**src/rtl/register_operand_fetch.sv**
```systemverilog
// Operand-fetch stage ahead of the R-type ALU: decode, 32x32 register file, RAW scoreboard.
// Define REGISTER_BYPASS_EN to forward same-cycle writeback data into the issued operands.
module register_operand_fetch #(
    parameter logic [6:0]  R_TYPE_OPCODE        = 7'b0110011,
    parameter logic [31:0] REGISTER_RESET_VALUE = 32'h0
) (
    input  logic        clk,
    input  logic        reset_n,
    input  logic        instruction_valid,
    output logic        instruction_ready,
    input  logic [31:0] instruction,
    input  logic        writeback_enable,
    input  logic [4:0]  writeback_address,
    input  logic [31:0] writeback_value,
    input  logic        flush,
    output logic        issue_valid,
    input  logic        issue_ready,
    output logic [2:0]  subfunction_3,
    output logic [6:0]  subfunction_7,
    output logic [4:0]  destination_register,
    output logic [31:0] input_register1_value,
    output logic [31:0] input_register2_value,
    output logic        decode_error
);

    logic [6:0]  opcode;
    logic [4:0]  rd;
    logic [4:0]  rs1;
    logic [4:0]  rs2;
    logic        decode_ok;
    logic [31:0] regs [0:31];
    logic [31:0] scoreboard;
    logic [31:0] scoreboard_next;
    logic        wb_hit;
    logic        wb_rs1;
    logic        wb_rs2;
    logic        hazard_rs1;
    logic        hazard_rs2;
    logic        hazard;
    logic        accept;
    logic        complete;
    logic [31:0] operand1;
    logic [31:0] operand2;

    assign opcode    = instruction[6:0];
    assign rd        = instruction[11:7];
    assign rs1       = instruction[19:15];
    assign rs2       = instruction[24:20];
    assign decode_ok = (opcode == R_TYPE_OPCODE);

    assign wb_hit = writeback_enable && (writeback_address != 5'd0);
    assign wb_rs1 = wb_hit && (writeback_address == rs1);
    assign wb_rs2 = wb_hit && (writeback_address == rs2);

    // Scoreboard bit 0 is never set, so x0 sources can never stall.
`ifdef REGISTER_BYPASS_EN
    assign hazard_rs1 = scoreboard[rs1] && !wb_rs1;
    assign hazard_rs2 = scoreboard[rs2] && !wb_rs2;
`else
    assign hazard_rs1 = scoreboard[rs1] || wb_rs1;
    assign hazard_rs2 = scoreboard[rs2] || wb_rs2;
`endif
    assign hazard = hazard_rs1 || hazard_rs2;

    assign instruction_ready = (!issue_valid || issue_ready) && !hazard && !flush;
    assign accept            = instruction_valid && instruction_ready;
    assign complete          = issue_valid && issue_ready;

    always_comb begin
        operand1 = (rs1 == 5'd0) ? 32'h0 : regs[rs1];
        operand2 = (rs2 == 5'd0) ? 32'h0 : regs[rs2];
`ifdef REGISTER_BYPASS_EN
        if (wb_rs1) operand1 = writeback_value;
        if (wb_rs2) operand2 = writeback_value;
`endif
    end

    // Set is applied after clear: the accepted instruction is younger than the writeback.
    always_comb begin
        scoreboard_next = scoreboard;
        if (wb_hit) scoreboard_next[writeback_address] = 1'b0;
        if (accept && decode_ok && (rd != 5'd0)) scoreboard_next[rd] = 1'b1;
        if (flush) scoreboard_next = '0;
        scoreboard_next[0] = 1'b0;
    end

    always_ff @(posedge clk or negedge reset_n) begin
        if (!reset_n) begin
            scoreboard <= '0;
        end else begin
            scoreboard <= scoreboard_next;
        end
    end

    always_ff @(posedge clk or negedge reset_n) begin
        if (!reset_n) begin
            for (int i = 0; i < 32; i++) begin
                regs[i] <= (i == 0) ? 32'h0 : REGISTER_RESET_VALUE;
            end
        end else if (wb_hit) begin
            regs[writeback_address] <= writeback_value;
        end
    end

    // Issue register: loads on accept, holds under backpressure, drops on flush.
    always_ff @(posedge clk or negedge reset_n) begin
        if (!reset_n) begin
            issue_valid           <= 1'b0;
            subfunction_3         <= '0;
            subfunction_7         <= '0;
            destination_register  <= '0;
            input_register1_value <= '0;
            input_register2_value <= '0;
            decode_error          <= 1'b0;
        end else if (flush) begin
            issue_valid <= 1'b0;
        end else if (accept) begin
            issue_valid           <= 1'b1;
            subfunction_3         <= instruction[14:12];
            subfunction_7         <= instruction[31:25];
            destination_register  <= decode_ok ? rd : 5'd0;
            input_register1_value <= operand1;
            input_register2_value <= operand2;
            decode_error          <= !decode_ok;
        end else if (complete) begin
            issue_valid <= 1'b0;
        end
    end

endmodule

```
**config.mk**
```make
export PLATFORM = ihp-sg13g2
export DESIGN_NAME = register_operand_fetch
export DESIGN_NICKNAME = d
export VERILOG_FILES = /design/src/rtl/register_operand_fetch.sv
export SDC_FILE = /design/constraint.sdc
export NUM_CORES = 2
export LEC_CHECK = 0
export BUFFER_PORTS_ARGS = -buffer_cell sg13g2_buf_2
export CORE_MARGIN = 20
export CORE_UTILIZATION = 60
export CTS_BUF_LIST = sg13g2_buf_8
export DETAILED_ROUTE_END_ITERATION = 12
export GPL_TIMING_DRIVEN = 1
export MAX_ROUTING_LAYER = Metal4
export PLACE_DENSITY_LB_ADDON = 0.05
export SETUP_SLACK_MARGIN = 0.1
export SLEW_MARGIN = 20
export SYNTH_ARGS = -nofsm -noshare
export SYNTH_HDL_FRONTEND = slang
export SYNTH_SLANG_ARGS = --single-unit
```
**constraint.sdc**
```tcl
create_clock -name clk -period 2.4 [get_ports clk]
set_input_delay 0 -clock clk [delete_from_list [all_inputs] [get_ports clk]]
set_output_delay 0 -clock clk [all_outputs]
set_load 0.03 [all_outputs]
```
==> flow_summary.yaml <==
worst_setup_path:
  cp.depth: 9
  worst_setup_path_start_kind: "flop"
  arrival_ns: 2.46
  path_class: "reg2reg"
  r2r_end: "issue_valid$_DFFE_PN0P_"
  cp.required_ns: 2.76
  critPathSlowestCell: "dlygate4sd3_1"
  crit_end: "issue_valid$_DFFE_PN0P_"
  end_kind: "flop"
  reg2reg_depth: 9
  cp_num_buf_inv: 3
  critPathLaunch: "scoreboard[15]$_DFF_PN0_"
  r2r-start: "scoreboard[15]$_DFF_PN0_"
  critPathMaxFanout: 7
  crit_chain: "mux2_1, mux4_1, a221oi_1, nand4_1, or4_2, buf_8, buf_2, o21ai_1, dlygate4sd3_1"
  path_delay_family: "buffers and inverters"
  max_stage_delay_ns: 0.39
  ff2ff_setup_slack_ns: 0.29
sta:
  hold_viol: 0
  finalCritPeriodShare: 0.878
  worst_pin_slew_ns: 0.727
  finClkSkew_ns: 0.0282
  maxSlewViolCount: 0
  drv_fanout: 1
  fin_hold_ws_ns: 0.0657
  max_freq_mhz: 475
  relSlewSlack: 0.710
  grt_setup_unrepaired: "no"
  setup_viol: 0
  post-route-min-period_ns: 2.11
  setup_tns_ns: 0
logic_synthesis:
  syn_inst: 3999
  synth_nets: 4074
  yosysWarnings: 1
  synth_ff_type: "dfrbpq_1"
  ys_types: 31
  ys_seq_area_frac: 0.505
  avgSynthCellArea_um2: 26.8
  ys_top_cells_by_count: "1287 x mux2_1, 1104 x dfrbpq_1, 516 x mux4_1, 270 x buf_1, 182 x buf_2"
  synth_top_area_frac: 0.505
  yosysMostFrequentCell: "mux2_1"
  synthesis.area_um2: 107000
  synthTopCellsByArea: "dfrbpq_1 51%, mux2_1 22%, mux4_1 18%"
  synth_seq_cells: 1104
  synth_top_area_cell: "dfrbpq_1"
grt:
  grt_busiest_layer: "Metal2"
  grt_pass1_wl_mm: 366
  grt_use_total: 0.207
  grt_util_metal3: 0.257
  use_metal4: 0.00502
  use_metal2: 0.346
  overflow: 0
  grt_max_degree: 17
  antenna_found_initial: 1
  grt_pass1_vias: 40800
drt:
  wl_mm: 255
  ant_nets: 0
  via_per_inst: 8.16
  first_pass_iters: 5
  wl_per_cell_um: 53.7
  drc: 0
  vias: 38800
  drt-initial-drc-count: 2558
cts:
  clk_latency_ns: 0.48
  root_buffer: "buf_8"
  cts-htree-levels: 5
  cts_tree: "done"
  cts_sinks: 1104
  clock_path_buffers: 4
  cts_buffers: 187
  clk_pin_slew_ns: 0.04
finish:
  drive_above_1_share: 0.110
  final_nets: 4822
  syn2layout_area_growth_pct: 8.72
  fin_cells: 4756
  fillers: 7486
run_status:
  violations: "max-fanout violations"
  outcome: "finished with violations"
place:
  portBuffers: 156
  dp_hpwl_mm: 189
  place_congestion: 0.624
  dp_cells: 4492
floorplan:
  boundaryPins: 157
  row_count: 111
  start_util: 0.604
  coreArea_um2: 177000
  die_h_um: 462
  dieArea_um2: 214000
  tap_cells: 0
  dieWidth_um: 462
flow_run:
  cap_viol_max_count: 0
power:
  leakage_nw: 4690
  peakVddDrop_v: 0.00815
  p_per_area_nw_per_um2: 432
worst_hold_path:
  hold_class: "in2async"
registers in the layout, indices dropped and copies added, names as in the netlist:
signal                 flops
scoreboard                31
input_register1_value     32
decode_error               1
subfunction_3              3
destination_register       5
input_register2_value     32
issue_valid                1
regs                     992
subfunction_7              7
worst reg2reg max path, stage delays in order, from the launching register on:
cell and delay, ns:
dfrbpq_1 0.20, mux2_1 0.13, mux4_1 0.20, a221oi_1 0.20, nand4_1 0.21, or4_2 0.32
buf_8 0.13, buf_2 0.16, o21ai_1 0.06, dlygate4sd3_1 0.39
routing by layer:
| layer | wire length, µm | part of all wire |
|---|---|---|
| Metal2 | 126000 | 0.49 |
| Metal3 | 122000 | 0.48 |
| Metal4 | 8180 | 0.032 |
| Metal5 | 0 | 0 |
worst min path at each step:
stage,startpoint,to,slack [ns],depth (start not counted)
3_3_place_gp,instruction[14],subfunction_3[2]$_DFFE_PN0P_,0.20,2
3_5_place_dp,instruction[12],subfunction_3[0]$_DFFE_PN0P_,0.19,2
4_1_cts,instruction[12],subfunction_3[0]$_DFFE_PN0P_,0.01,3
2_1_floorplan,reset_n,decode_error$_DFFE_PN0P_,0.1,0
6_report,reset_n,regs[683]$_DFFE_PN0P_,0.07,2
5_1_grt,instruction[26],subfunction_7[1]$_DFFE_PN0P_,0.002,3
cell type report:
type	instances	area [µm²]	area share
timing repair buffer	1052	9210	0.0792
clock buffer	197	4650	0.0399
sequential	1104	54100	0.465
inverter	40	220	0.00189
antenna	1	5.44	0.0000468
multi-input combinational	2362	48200	0.414
cell usage in the layout (no fill, tap or decap), drive strengths merged, types with 8 or more instances in the layout:
| master | synthesis | final |
|---|---|---|
| mux2 | 1287 | 1287 |
| buf | 493 | 1185 |
| dfrbpq | 1104 | 1104 |
| mux4 | 516 | 516 |
| o21ai | 118 | 118 |
| nand2 | 90 | 90 |
| a22oi | 77 | 77 |
| nor2 | 70 | 70 |
| dlygate4sd3 | 0 | 64 |
| nor2b | 45 | 45 |
| inv | 40 | 40 |
| nor3 | 34 | 34 |
| nand2b | 22 | 22 |
| a21oi | 18 | 18 |
| a221oi | 15 | 15 |
| and2 | 14 | 14 |
| nand4 | 11 | 11 |
| xor2 | 10 | 10 |
| nor4 | 8 | 8 |
repair_timing:
item | 4_1_cts | 5_1_grt
hold buffers | 63 | 1
gates resized for setup | 0 | 1
setup endpoints to repair | 0 | 1
setup buffers | 0 | 2
endpoints found under the hold margin | 594 | 1
where the power goes:
| group | switching [mW] | internal (mW) |
|---|---|---|
| clock network | 4.85 | 6.05 |
| logic | 3.09 | 4.59 |
| registers | 1.94 | 29.7 |
metrics by stage:
stage	worst slack, ns	total power [mW]	utilization	instance area (µm²)
floorplan	0.958	36.8	-	107000
global placement	0.221	39.0	0.625	111000
finish	0.293	50.2	0.657	116000
detailed placement	0.191	39.3	0.625	111000
CTS	0.137	50.0	0.657	116000
global route	0.207	51.5	0.657	116000
kinds of logic after synthesis:
| logic type | share of synthesized area |
|---|---|
| AO/OA/AOI/OAI | 0.0220 |
| XOR/XNOR | 0.00136 |
| buffers and inverters | 0.0445 |
| flip-flops | 0.505 |
| multiplexers | 0.402 |
| AND/OR/NAND/NOR | 0.0249 |
No activity file was read; power rests on OpenSTA's default activity.
